<file path="config.mk">
export PLATFORM = asap7
export DESIGN_NAME = mem_arbiter
export DESIGN_NICKNAME = d
export VERILOG_FILES = /design/src/rtl/mem_arbiter.sv
export SDC_FILE = /design/constraint.sdc
export NUM_CORES = 1
export LEC_CHECK = 0
export ABC_CLOCK_PERIOD_IN_PS = 575
export BUFFER_PORTS_ARGS = -buffer_cell BUFx2_ASAP7_75t_R
export CAP_MARGIN = 20
export CORE_MARGIN = 1.5
export CORE_UTILIZATION = 35
export CORNER = BC
export CTS_CLUSTER_SIZE = 24
export DETAILED_ROUTE_END_ITERATION = 7
export PLACE_DENSITY = 0.72
export RECOVER_POWER = 100
export SETUP_SLACK_MARGIN = 2.0
export SLEW_MARGIN = 20
export SYNTH_ARGS = -nofsm -noshare
export SYNTH_HDL_FRONTEND = slang
export SYNTH_SLANG_ARGS = --single-unit
</file>
<file path="constraint.sdc">
# times in ps, capacitances in fF
create_clock -name clk -period 575 [get_ports clk]
set_input_delay 57.5 -clock clk [delete_from_list [all_inputs] [get_ports clk]]
set_output_delay 57.5 -clock clk [all_outputs]
set_load 0.5 [all_outputs]
</file>
<file path="src/rtl/mem_arbiter.sv">
// mem_arbiter: single-port memory arbiter between instruction fetch (IF) and
// the load/store stage (DM). One fixed-latency access at a time, DM priority
// with a starvation guard for IF, one-cycle ready pulses and stage stalls.
module mem_arbiter #(
  parameter int unsigned MEM_LATENCY  = 2,
  parameter int unsigned STARVE_LIMIT = 4
) (
  input  logic        clk,
  input  logic        rst,
  input  logic        if_req,
  input  logic [31:0] if_addr,
  input  logic        if_flush,
  output logic [31:0] if_rdata,
  output logic        if_ready,
  input  logic        dm_req,
  input  logic        dm_we,
  input  logic [31:0] dm_addr,
  input  logic [31:0] dm_wdata,
  input  logic [3:0]  dm_wstrb,
  output logic [31:0] dm_rdata,
  output logic        dm_ready,
  output logic        mem_en,
  output logic        mem_we,
  output logic [31:0] mem_addr,
  output logic [31:0] mem_wdata,
  output logic [3:0]  mem_wstrb,
  input  logic [31:0] mem_rdata,
  output logic        stall_if,
  output logic        stall_mem,
  output logic        busy
);

  localparam int unsigned CW = (MEM_LATENCY > 1) ? $clog2(MEM_LATENCY) : 1;
  localparam int unsigned SW = $clog2(STARVE_LIMIT + 1);
  localparam logic [CW-1:0] CNT_INIT   = CW'(MEM_LATENCY - 1);
  localparam logic [SW-1:0] STARVE_MAX = SW'(STARVE_LIMIT);

  typedef enum logic [1:0] {
    S_IDLE,
    S_GNT_IF,
    S_GNT_DM,
    S_RESP
  } state_t;

  state_t        r_state;
  state_t        w_next;
  logic [CW-1:0] r_cnt;
  logic [SW-1:0] r_starve;
  logic          r_drop;
  logic          r_who_dm;
  logic          r_mem_en;
  logic          r_mem_we;
  logic [31:0]   r_mem_addr;
  logic [31:0]   r_mem_wdata;
  logic [3:0]    r_mem_wstrb;
  logic [31:0]   r_if_rdata;
  logic [31:0]   r_dm_rdata;

  logic          w_grant_if;
  logic          w_grant_dm;
  logic          w_cnt_zero;
  logic          w_drop_now;

  // Arbitration and access-phase decode shared by FSM and datapath
  always_comb begin
    w_grant_if = (r_state == S_IDLE) && if_req && (!dm_req || (r_starve == STARVE_MAX));
    w_grant_dm = (r_state == S_IDLE) && dm_req && !w_grant_if;
    w_cnt_zero = (r_cnt == '0);
    // A flush on the final edge of a fetch still suppresses its result
    w_drop_now = r_drop || if_flush;
  end

  // FSM state register
  always_ff @(posedge clk) begin
    if (rst) r_state <= S_IDLE;
    else     r_state <= w_next;
  end

  // FSM next-state logic
  always_comb begin
    w_next = r_state;
    unique case (r_state)
      S_IDLE: begin
        if (w_grant_if)      w_next = S_GNT_IF;
        else if (w_grant_dm) w_next = S_GNT_DM;
      end
      S_GNT_IF: if (w_cnt_zero) w_next = w_drop_now ? S_IDLE : S_RESP;
      S_GNT_DM: if (w_cnt_zero) w_next = S_RESP;
      S_RESP:   w_next = S_IDLE;
      default:  w_next = S_IDLE;
    endcase
  end

  // FSM outputs: ready pulses in RESP, stalls and busy
  always_comb begin
    if_ready  = (r_state == S_RESP) && !r_who_dm;
    dm_ready  = (r_state == S_RESP) &&  r_who_dm;
    busy      = (r_state != S_IDLE);
    stall_if  = if_req && !if_ready;
    stall_mem = dm_req && !dm_ready;
  end

  // Memory port, latency counter, flush flag and read-data capture
  always_ff @(posedge clk) begin
    if (rst) begin
      r_mem_en    <= 1'b0;
      r_mem_we    <= 1'b0;
      r_mem_addr  <= '0;
      r_mem_wdata <= '0;
      r_mem_wstrb <= '0;
      r_cnt       <= '0;
      r_drop      <= 1'b0;
      r_who_dm    <= 1'b0;
      r_if_rdata  <= '0;
      r_dm_rdata  <= '0;
    end else begin
      unique case (r_state)
        S_IDLE: begin
          if (w_grant_if) begin
            r_mem_en    <= 1'b1;
            r_mem_we    <= 1'b0;
            r_mem_addr  <= if_addr;
            r_mem_wdata <= '0;
            r_mem_wstrb <= '0;
            r_cnt       <= CNT_INIT;
            r_drop      <= if_flush;
            r_who_dm    <= 1'b0;
          end else if (w_grant_dm) begin
            r_mem_en    <= 1'b1;
            r_mem_we    <= dm_we;
            r_mem_addr  <= dm_addr;
            r_mem_wdata <= dm_wdata;
            r_mem_wstrb <= dm_wstrb;
            r_cnt       <= CNT_INIT;
            r_drop      <= 1'b0;
            r_who_dm    <= 1'b1;
          end
        end
        S_GNT_IF: begin
          if (w_cnt_zero) begin
            r_mem_en    <= 1'b0;
            r_mem_we    <= 1'b0;
            r_mem_wstrb <= '0;
            r_drop      <= 1'b0;
            if (!w_drop_now) r_if_rdata <= mem_rdata;
          end else begin
            r_cnt <= r_cnt - 1'b1;
            if (if_flush) r_drop <= 1'b1;
          end
        end
        S_GNT_DM: begin
          if (w_cnt_zero) begin
            r_mem_en    <= 1'b0;
            r_mem_we    <= 1'b0;
            r_mem_wstrb <= '0;
            if (!r_mem_we) r_dm_rdata <= mem_rdata;
          end else begin
            r_cnt <= r_cnt - 1'b1;
          end
        end
        default: ;
      endcase
    end
  end

  // Starvation counter: consecutive DM grants made over a waiting fetch
  always_ff @(posedge clk) begin
    if (rst)                                     r_starve <= '0;
    else if (!if_req || w_grant_if)              r_starve <= '0;
    else if (w_grant_dm && r_starve != STARVE_MAX) r_starve <= r_starve + 1'b1;
  end

  assign mem_en    = r_mem_en;
  assign mem_we    = r_mem_we;
  assign mem_addr  = r_mem_addr;
  assign mem_wdata = r_mem_wdata;
  assign mem_wstrb = r_mem_wstrb;
  assign if_rdata  = r_if_rdata;
  assign dm_rdata  = r_dm_rdata;

endmodule

</file>
==> metrics.log, run 1 <==
[metrics] post-synthesis to final-layout area growth: 25.3%
[metrics] CTS Hold Buffers Added: 0
[metrics] max-capacitance violation count: 0
[metrics] sum of internal, switching and leakage power: roughly 1.3 mW
[metrics] Slew Limit Fails: 0
[metrics] Cell Pwr Density: 11,000 nW/um2
[metrics] root buffer selected by CTS: BUFx4
[metrics] Placement Rows: 60
[metrics] share of Yosys cell area claimed by the top area cell type: 0.430
[metrics] result of the run: finished clean
[metrics] nets in the synthesized netlist: just over 900
[metrics] prevailing post-synth register cell: DFFHQNx1
[metrics] internal power summed over all cells: about 0.94 mW
[metrics] Reg power frac: 0.379
[metrics] worst setup path category: in -> reg
[metrics] mean area per synthesized cell: approximately 0.12 um2
[metrics] buffer count from post-CTS setup fixing: 0
[metrics] part of the cycle the worst path needs: 0.649
[metrics] number of buffers inserted during clock tree synthesis: 17
[metrics] total length of routed wires: around 2500 um
[metrics] share of synthesized registers carrying an async set or reset: 0
[metrics] Starting Density: 0.360
[metrics] finished layout cell area: 121 um2
[metrics] later-pin clock latency in the skew report: 63 ps
[metrics] Reg clk slew, reported paths: about 12 ps
[metrics] 1st-iter DRT viols: 228
[metrics] final weighted congestion in routability-driven placement: 0.536
[metrics] die outline area: approximately 380 um2
[metrics] largest fanout on the critical path: 43
[metrics] Layout Nets: around 1,200
[metrics] maximum number of pins on one net before global-route repair: 70
[metrics] maximum clock frequency: between 2 and 3 GHz
[metrics] DR vias/cell: around 6.7
[metrics] fraction of power consumed by combinational cells: 0.298
[metrics] layer carrying the most global-route usage: M2
[metrics] static leakage: about 74 nW
[metrics] r2r worst-path depth: 5
[metrics] Clk network pwr share: 0.323
[metrics] M2 capacity usage during global routing: 0.174
[metrics] # resized after CTS: 0
[metrics] Pre-antenna DRT Iters: 4
[metrics] final-layout setup total negative slack: 0 ps
[metrics] number of cells on the worst hold path: 2
[metrics] arrival time of the worst setup path: between 400 and 500 ps
[metrics] M3 routing resource usage after global routing: 0.113
[metrics] post-synth top area cell: DFFHQNx1
[metrics] global-route wire length before repair: between 3000 and 4000 um
[metrics] setup repair after global routing missed its margin: no
[metrics] Synth cell types: 32
[metrics] maximum buffer depth of the clock tree: 2
[metrics] Core Area: 268 um2
[metrics] final-report setup violation count: 0
[metrics] total track usage: 0.0750
[metrics] die span in y: ~20 um
[metrics] filler instances: 1,406
[metrics] instance count of the mapped netlist: around 800
[metrics] clock tree from TritonCTS: done
[metrics] number of antenna diodes: 0
[metrics] net switching power: approximately 0.39 mW
[metrics] fraction of final layout cells with drive strength greater than 1: 0.444
[metrics] detailed placement HPWL: 1760 um
[metrics] number of port buffers: about 280
[metrics] transition time of the tightest slew-check pin: around 250 ps
[metrics] part of the Yosys area used for sequential elements: 0.430
[metrics] top cells by area, synth: DFFHQNx1 43%, OA211x2 12%, NAND2x1 8.8%
[metrics] routed wire length per instance: ~2.1 um
[metrics] DRC violations left: 0
[metrics] path category of the worst min-delay check: in -> reg
[metrics] total via count in the routed design: about 7,700
[metrics] Worst Setup Start Kind: input port
[metrics] number of failing hold endpoints at the final stage: 0
[metrics] clock period minus worst slack: approximately 370 ps
[metrics] post-placement cell area: roughly 110 um2
[metrics] Synth top cells by count: 175 x INVx1, 142 x DFFHQNx1, 97 x NAND2x1, 97 x OA211x2, 65 x OR3x1
[metrics] count of boundary I/O pins: between 200 and 300
[metrics] M4 Use GR: 0.0521
[metrics] H-tree depth reported by CTS: 4
[metrics] Horiz. Die Dim: 19.6 um
[metrics] total grt overflow: 0
[metrics] vias in the first global route: between 6,000 and 7,000
[metrics] post-synthesis sequential element count: ~140
[metrics] remaining number of nets flagged by the antenna check after routing: 0
[metrics] Critical Path End Type: flop
[metrics] Switching Fraction: 0.296
[metrics] skew final: about 5.0 ps
[metrics] number of sinks driven by the clock tree: 142
[metrics] worst vdd rail ir drop: 0.00424 V
[metrics] worst rel slew slack: 0.204
[metrics] library cell with the highest instance count after synthesis: INVx1
[metrics] cell area after synthesis: ~96 um2
[metrics] total of warnings raised by yosys: 1
[metrics] WP data required: around 630 ps
-- power by group through the flow --
stage	Combinational, mW	Sequential [mW]	Clock, mW
after CTS	0.398	0.506	0.434
final	0.397	0.505	0.430
after global placement	0.395	0.518	0
after global routing	0.419	0.508	0.448
after floorplan	0.310	0.514	0
after detailed placement	0.396	0.518	0
-- final cells by class --
cell class              count  area, um2  area share
flip-flops and latches    142       41.4       0.343
multi-input cells         402       40.9       0.339
repair buffers            280       20.4       0.169
inverters                 178       7.86      0.0651
clock buffers              22       4.91      0.0407
well taps                 120       3.50      0.0290
clock inverters            10       1.66      0.0138
-- metrics by stage --
step | worst slack (ps) | cells | hold WS, ps | utilization
floorplan | 387 | 786 | 42.4 | -
global placement | 227 | 1120 | 43.0 | 0.427
detailed placement | 251 | 1122 | 43.4 | 0.429
CTS | 295 | 1154 | 8.08 | 0.454
global route | 187 | 1154 | 5.86 | 0.451
finish | 202 | 1154 | 8.84 | 0.451
-- final timing paths --
check | slack [ps] | start | endpoint
setup reg to reg | 245 | r_state[0]$_SDFFE_PP0P_ | mem_wdata[4]$_SDFFE_PP0P_
hold reg to reg | 44 | mem_wstrb[1]$_SDFFE_PP0P_ | mem_wstrb[1]$_SDFFE_PP0P_
setup / recovery | 202 | rst | if_rdata[7]$_SDFFE_PP0P_
hold / removal | 9 | dm_wstrb[0] | mem_wstrb[0]$_SDFFE_PP0P_
-- layer usage --
metal	up-vias	wire length (um)
M5	0	182
M4	151	404
M2	3894	955
M3	595	914
M6	0	0
M7	-	0
M1	3043	-
-- critical path, cell delays in order --
cell and delay [ps]:
BUFx2 10, BUFx2 61, INVx1 91, BUFx2 65, BUFx2 52, OA211x2 51
-- flip-flops by register name (all words and copies together) (netlist names) --
| signal | cells |
|---|---|
| mem_wstrb | 4 |
| mem_wdata | 32 |
| mem_en | 1 |
| r_drop | 1 |
| r_starve | 3 |
| dm_rdata | 32 |
| mem_we | 1 |
| mem_addr | 32 |
| r_state | 2 |
| if_rdata | 32 |
| r_cnt | 1 |
| r_who_dm | 1 |
-- cells by family after synthesis --
kind of cell,Yosys count,share of synthesized area
flip-flops,142,0.430
buffers and inverters,242,0.143
AO/OA/AOI/OAI,182,0.216
AND/OR/NAND/NOR,218,0.207
XOR/XNOR,2,0.00333
-- layout by cell type (no fill, tap or decap), types with 2 or more instances in the layout --
| cell type | count |
|---|---|
| AO21x1 | 3 |
| AOI211x1 | 2 |
| BUFx24 | 3 |
| BUFx10 | 16 |
| INVx1 | 176 |
| BUFx2 | 279 |
| OR4x1 | 33 |
| AO32x1 | 8 |
| OA21x2 | 36 |
| AND4x1 | 2 |
| AOI21x1 | 33 |
| CKINVDCx6p67 | 2 |
| DFFHQNx1 | 142 |
| AND2x2 | 5 |
| NAND2x1 | 98 |
| BUFx4f | 2 |
| NOR2x1 | 4 |
| OA211x2 | 97 |
| OR3x1 | 65 |
| AND3x1 | 6 |
| INVx6 | 3 |
| INVx3 | 4 |
| NOR2x2 | 2 |
No activity file was read; power rests on OpenSTA's default activity.
==> inputs of run 2 (changes only) <==
Settings changed: ABC_CLOCK_PERIOD_IN_PS 575 to 340, PLACE_DENSITY 0.72 to 0.74.
Clock period 575 ps to 340 ps, I/O delays scaled along.
==> run 2 against run 1 <==
Against the previous run:
- critical path depth shrank 1
- first-iteration DRC count shrank 1.8%
- combinational power grew 72%
- global-route usage grew 0.31 points
- design area grew 6.0%
- sequential share of layout area shrank 1.9 points
- sequential power grew 69%
- critical path type is now reg -> reg
- critical endpoint is now dm_rdata[4]$_SDFFE_PP0P_
==> metrics.log, run 2 (synthesis results as in run 1) <==
[metrics] result of the run: finished clean
[metrics] die span in y: 19.6 um (unchanged)
[metrics] remaining number of nets flagged by the antenna check after routing: 0 (unchanged)
[metrics] fraction of final layout cells with drive strength greater than 1: 0.484 (+0.0400)
[metrics] most frequent cells in the layout: 356 x BUFx2, 176 x INVx1, 142 x DFFHQNx1
[metrics] Critical Path End Type: flop
[metrics] number of sinks driven by the clock tree: 142 (unchanged)
[metrics] total track usage: 0.0781 (+0.00309)
[metrics] Reg clk slew, reported paths: 15 ps (+3 ps)
[metrics] final weighted congestion in routability-driven placement: 0.533 (-0.67%)
[metrics] count of boundary I/O pins: 277 (unchanged)
[metrics] Starting Density: 0.360 (unchanged)
[metrics] later-pin clock latency in the skew report: 62 ps (about the same)
[metrics] clock period minus worst slack: roughly 280 ps
[metrics] vias in the first global route: 7,442 (+7.8%)
[metrics] maximum number of pins on one net before global-route repair: 67 (-4.3%)
[metrics] largest fanout on the critical path: 37 (-14%)
[metrics] Pre-antenna DRT Iters: 3 (-1)
[metrics] Worst Setup Start Kind: flop
[metrics] H-tree depth reported by CTS: 4 (unchanged)
[metrics] DR vias/cell: 6.46 (-3.0%)
[metrics] # resized after CTS: 0 (unchanged)
[metrics] routed wire length per instance: 2.06 um (-3.2%)
[metrics] setup repair after global routing missed its margin: no
[metrics] die outline area: 384 um2 (unchanged)
[metrics] root buffer selected by CTS: BUFx4
[metrics] part of the cycle the worst path needs: 0.816
[metrics] clock tree from TritonCTS: done
[metrics] worst vdd rail ir drop: 0.00672 V (+58%)
[metrics] most common cell after layout, fill and taps aside: BUFx2
[metrics] final-report setup violation count: 0 (unchanged)
[metrics] arrival time of the worst setup path: 331 ps (-98 ps)
[metrics] final-layout setup total negative slack: 0 ps (unchanged)
[metrics] total grt overflow: 0 (unchanged)
[metrics] transition time of the tightest slew-check pin: 173 ps (-81.6 ps)
[metrics] worst setup path category: reg -> reg
[metrics] max-capacitance violation count: 0 (unchanged)
[metrics] number of port buffers: 276 (unchanged)
[metrics] maximum buffer depth of the clock tree: 2 (unchanged)
[metrics] worst rel slew slack: 0.459 (+0.255)
[metrics] WP data required: 393 ps (-237 ps)
[metrics] global-route wire length before repair: 3900 um (+5.2%)
[metrics] DRC violations left: 0 (unchanged)
[metrics] skew final: 4.37 ps (-0.626 ps)
[metrics] static leakage: 78.8 nW (+6.8%)
[metrics] number of antenna diodes: 0 (unchanged)
[metrics] total via count in the routed design: 7,995 (+4.1%)
[metrics] path category of the worst min-delay check: in -> reg
[metrics] number of buffers inserted during clock tree synthesis: 17 (unchanged)
[metrics] maximum clock frequency: approximately 3.6 GHz
[metrics] Layout Nets: 1,243 (+7.2%)
[metrics] total length of routed wires: 2550 um (+3.8%)
[metrics] sum of internal, switching and leakage power: 2.33 mW (+75%)
[metrics] Core Area: 268 um2 (unchanged)
[metrics] Placement Rows: 60 (unchanged)
[metrics] detailed placement HPWL: 1830 um (+3.7%)
[metrics] post-synthesis to final-layout area growth: 32.8%
[metrics] number of failing hold endpoints at the final stage: 0 (unchanged)
[metrics] Slew Limit Fails: 0 (unchanged)
[metrics] Horiz. Die Dim: 19.6 um (unchanged)
[metrics] Cell Pwr Density: 18,200 nW/um2 (+65%)
[metrics] 1st-iter DRT viols: 224 (-1.8%)
[run 2: worst max-delay path: stages, from the launching register on]
cell	delay, ps
DFFHQNx1	54
INVx1	25
OR4x1	93
BUFx6f	45
NAND2x1	15
OA211x2	21
[run 2: area by class of cell]
type,count,area [um2]
Clock buffer,22,5.35
Multi-Input combinational cell,402,41.0
Timing Repair Buffer,364,26.8
Inverter,178,7.86
Tap cell,120,3.50
Sequential cell,142,41.4
Clock inverter,10,2.00
Fill cell,1323,140
[run 2: what timing repair did]
action / 4_1_cts / 5_1_grt
endpoints found under the hold margin: 102 / 6
setup buffers: 0 / 0
setup endpoints to repair: 0 / 0
hold buffers: 75 / 4
[run 2: worst paths after layout]
path                              from                         to  slack [ps]  cells after the start
max            r_state[0]$_SDFFE_PP0P_   dm_rdata[4]$_SDFFE_PP0P_          63                      5
min                       mem_rdata[3]   if_rdata[3]$_SDFFE_PP0P_           3                      3
max reg2reg    r_state[0]$_SDFFE_PP0P_   dm_rdata[4]$_SDFFE_PP0P_          63                      5
min reg2reg  mem_wstrb[1]$_SDFFE_PP0P_  mem_wstrb[1]$_SDFFE_PP0P_          44                      2
[run 2: metal layers]
metal | wire length [um] | vias up | global-route usage
M1 | - | 3211 | -
M2 | 959 | 4056 | 0.172
M3 | 1060 | 597 | 0.136
M4 | 403 | 129 | 0.0519
M5 | 131 | 2 | 0.0275
M6 | 0 | 0 | 0
M7 | 0 | - | 0
[run 2: through the flow]
step	utilization	hold WS (ps)	instance area, um2	setup WS [ps]	cells
6_report	0.478	3.16	128	62.6	1238
3_3_place_gp	0.430	43.2	115	100	1127
4_1_cts	0.478	1.64	128	104	1234
2_1_floorplan	-	39.2	96.3	152	786
5_1_grt	0.478	0.213	128	53.2	1238
3_5_place_dp	0.430	43.4	115	99.3	1127
[run 2: power by group]
group          internal, mW  switching [mW]
clock                 0.480           0.311
combinational         0.355           0.327
sequential            0.802          0.0531
total                  1.64           0.691
==> inputs of run 3 (changes only) <==
Settings changed: ABC_CLOCK_PERIOD_IN_PS 340 to 270, PLACE_DENSITY 0.74 to 0.72.
Clock period 340 ps to 270 ps, I/O delays scaled along.
==> run 3 against run 2 <==
Against the previous run:
- combinational power grew 37%
- global-route usage up 0.44 points
- sequential cell count is the same
- via count grew 8.6%
- final cell count rose by 11%
- sequential share of layout area is 2.2 points lower
- clock-buffer cell count is 1 lower
- clock skew up 1.3 ps
- largest cell class unchanged
==> metrics.log, run 3 (synthesis results as in run 1) <==
[metrics] Slew Limit Fails: 0 (unchanged)
[metrics] total via count in the routed design: 8,679 (+8.6%)
[metrics] maximum buffer depth of the clock tree: 2 (unchanged)
[metrics] buffer count from post-CTS setup fixing: 0 (unchanged)
[metrics] Cell Pwr Density: 21,300 nW/um2 (+17%)
[metrics] worst rel slew slack: 0.454 (-0.00502)
[metrics] DRC violations left: 0 (unchanged)
[metrics] routed length on M4: 412 um (+2.2%)
[metrics] global-route wire length before repair: 4150 um (+6.6%)
[metrics] routed wire length per instance: 1.97 um (-4.4%)
[metrics] arrival time of the worst setup path: 299 ps (-32 ps)
[metrics] largest fanout on the critical path: 30 (-19%)
[metrics] Placement Rows: 60 (unchanged)
[metrics] later-pin clock latency in the skew report: 65 ps (+2 ps)
[metrics] count of boundary I/O pins: 277 (unchanged)
[metrics] WP data required: 318 ps (-75 ps)
[metrics] die span in y: 19.6 um (unchanged)
[metrics] post-synthesis to final-layout area growth: 42.5%
[metrics] Starting Density: 0.360 (unchanged)
[metrics] total length of routed wires: 2700 um (+5.8%)
[metrics] H-tree depth reported by CTS: 4 (unchanged)
[metrics] Critical Path End Type: flop
[metrics] root buffer selected by CTS: BUFx4
[metrics] setup slack, reg-to-reg: 19 ps (-43 ps)
[metrics] detailed placement HPWL: 1840 um (+0.65%)
[metrics] total length of routed M3 wires: 1160 um (+10%)
[metrics] number of failing hold endpoints at the final stage: 0 (unchanged)
[metrics] Setup WS pre-CTS: 42.0 ps (-57.3 ps)
[metrics] max-capacitance violation count: 0 (unchanged)
[metrics] number of port buffers: 276 (unchanged)
[metrics] CTS Hold Buffers Added: 207 (+180%)
[metrics] clock tree from TritonCTS: done
[metrics] DR vias/cell: 6.33 (-2.0%)
[metrics] maximum number of pins on one net before global-route repair: 65 (-3.0%)
[metrics] number of buffers inserted during clock tree synthesis: 17 (unchanged)
[metrics] Worst Setup Start Kind: flop
[metrics] part of the cycle the worst path needs: 0.928 (+0.112)
[metrics] fraction of the core area covered by cells at the end of the flow: 0.512 (+0.0346)
[metrics] transition time of the tightest slew-check pin: 175 ps (+1.61 ps)
[metrics] number of antenna diodes: 0 (unchanged)
[metrics] Core Area: 268 um2 (unchanged)
[metrics] family with the most delay on the worst path: simple AND/OR/NAND/NOR gates
[metrics] worst path setup slack after routing: 19.4 ps (-43.2 ps)
[metrics] worst setup path category: reg -> reg
[metrics] clock period minus worst slack: 251 ps (-26.8 ps)
[metrics] total track usage: 0.0825 (+0.00443)
[metrics] cell-by-cell trace of the critical path: AND2x2, INVx5, OR2x6, BUFx2, OR3x1, AOI21x1
[metrics] worst vdd rail ir drop: 0.00815 V (+21%)
[metrics] fraction of final layout cells with drive strength greater than 1: 0.540 (+0.0557)
[metrics] static leakage: 84.3 nW (+6.9%)
[metrics] number of sinks driven by the clock tree: 142 (unchanged)
[metrics] most common cell after layout, fill and taps aside: BUFx2
[metrics] number of cells after detailed placement: 1,132 (+0.44%)
[metrics] Layout Nets: 1,376 (+11%)
[metrics] total grt overflow: 0 (unchanged)
[metrics] Reg clk slew, reported paths: 13 ps (-2 ps)
[metrics] final weighted congestion in routability-driven placement: 0.545 (+2.4%)
[metrics] critical path buffer and inverter count: 2 (unchanged)
[metrics] skew final: 5.63 ps (+1.26 ps)
[metrics] Largest stage delay, worst path: 54 ps (-38 ps)
[metrics] maximum clock frequency: 3.99 GHz (+11%)
[metrics] path category of the worst min-delay check: in -> reg
[metrics] Horiz. Die Dim: 19.6 um (unchanged)
[metrics] Pre-antenna DRT Iters: 4 (+1)
[metrics] # resized after CTS: 0 (unchanged)
[metrics] sum of internal, switching and leakage power: 2.93 mW (+26%)
[metrics] wire length on M2: 1000 um (+4.7%)
[metrics] final cell count without fillers: 1,371 (+11%)
[metrics] result of the run: finished clean
[metrics] die outline area: 384 um2 (unchanged)
[metrics] vias in the first global route: 8,142 (+9.4%)
[metrics] remaining number of nets flagged by the antenna check after routing: 0 (unchanged)
[metrics] final-report setup violation count: 0 (unchanged)
[metrics] cell type of the slowest stage on the worst timing path: DFFHQNx1
[metrics] setup repair after global routing missed its margin: no
[metrics] 1st-iter DRT viols: 243 (+8.5%)
[metrics] most frequent cells in the layout: 487 x BUFx2, 176 x INVx1, 142 x DFFHQNx1
[metrics] final-layout setup total negative slack: 0 ps (unchanged)
==> run 3: cell count changes in the layout (fill, tap and decap cells not counted), sizes merged <==
cell  delta
INV      +1
BUF    +132
==> run 3: final cells by class <==
cell class              instances  area, um2
repair buffers                497       36.7
inverters                     178       7.86
multi-input cells             402       41.0
clock buffers                  21       4.59
fillers                      1287        131
flip-flops and latches        142       41.4
well taps                     120       3.50
clock inverters                11       2.16
==> run 3: through the flow <==
stage / instance area [um2] / hold slack [ps]
floorplan: 96.3 / 32.2
global placement: 116 / 43.5
detailed placement: 116 / 43.7
CTS: 137 / 2.39
global route: 137 / 0.261
finish: 137 / 2.25
==> run 3: final timing paths <==
kind / from / to / cells after the start
worst max-delay path: r_state[0]$_SDFFE_PP0P_ / mem_wdata[11]$_SDFFE_PP0P_ / 6
worst min-delay path: if_flush / r_drop$_SDFFE_PP0P_ / 4
worst max register to register: r_state[0]$_SDFFE_PP0P_ / mem_wdata[11]$_SDFFE_PP0P_ / 6
worst min register to register: mem_wstrb[2]$_SDFFE_PP0P_ / mem_wstrb[2]$_SDFFE_PP0P_ / 2
==> run 3: worst register-to-register path, delay by kind of cell, from the launching register on <==
family / cells / stage delay (ps)
compound gates: 1 / 9
buf+inv: 2 / 74
flops: 1 / 54
simple gates: 3 / 97
==> run 3: report_power, final <==
group	leakage, nW	switching, mW	internal [mW]
combinational	55.7	0.434	0.504
sequential	23.1	0.0669	1.01
clock	5.53	0.392	0.521
==> run 3: layer usage <==
layer | GRT usage | share of wire | vias up
M5 | 0.0247 | 0.044 | 0
M1 | - | - | 3477
M2 | 0.181 | 0.37 | 4461
M7 | 0 | 0 | -
M4 | 0.0538 | 0.15 | 129
M3 | 0.149 | 0.43 | 612
M6 | 0 | 0 | 0
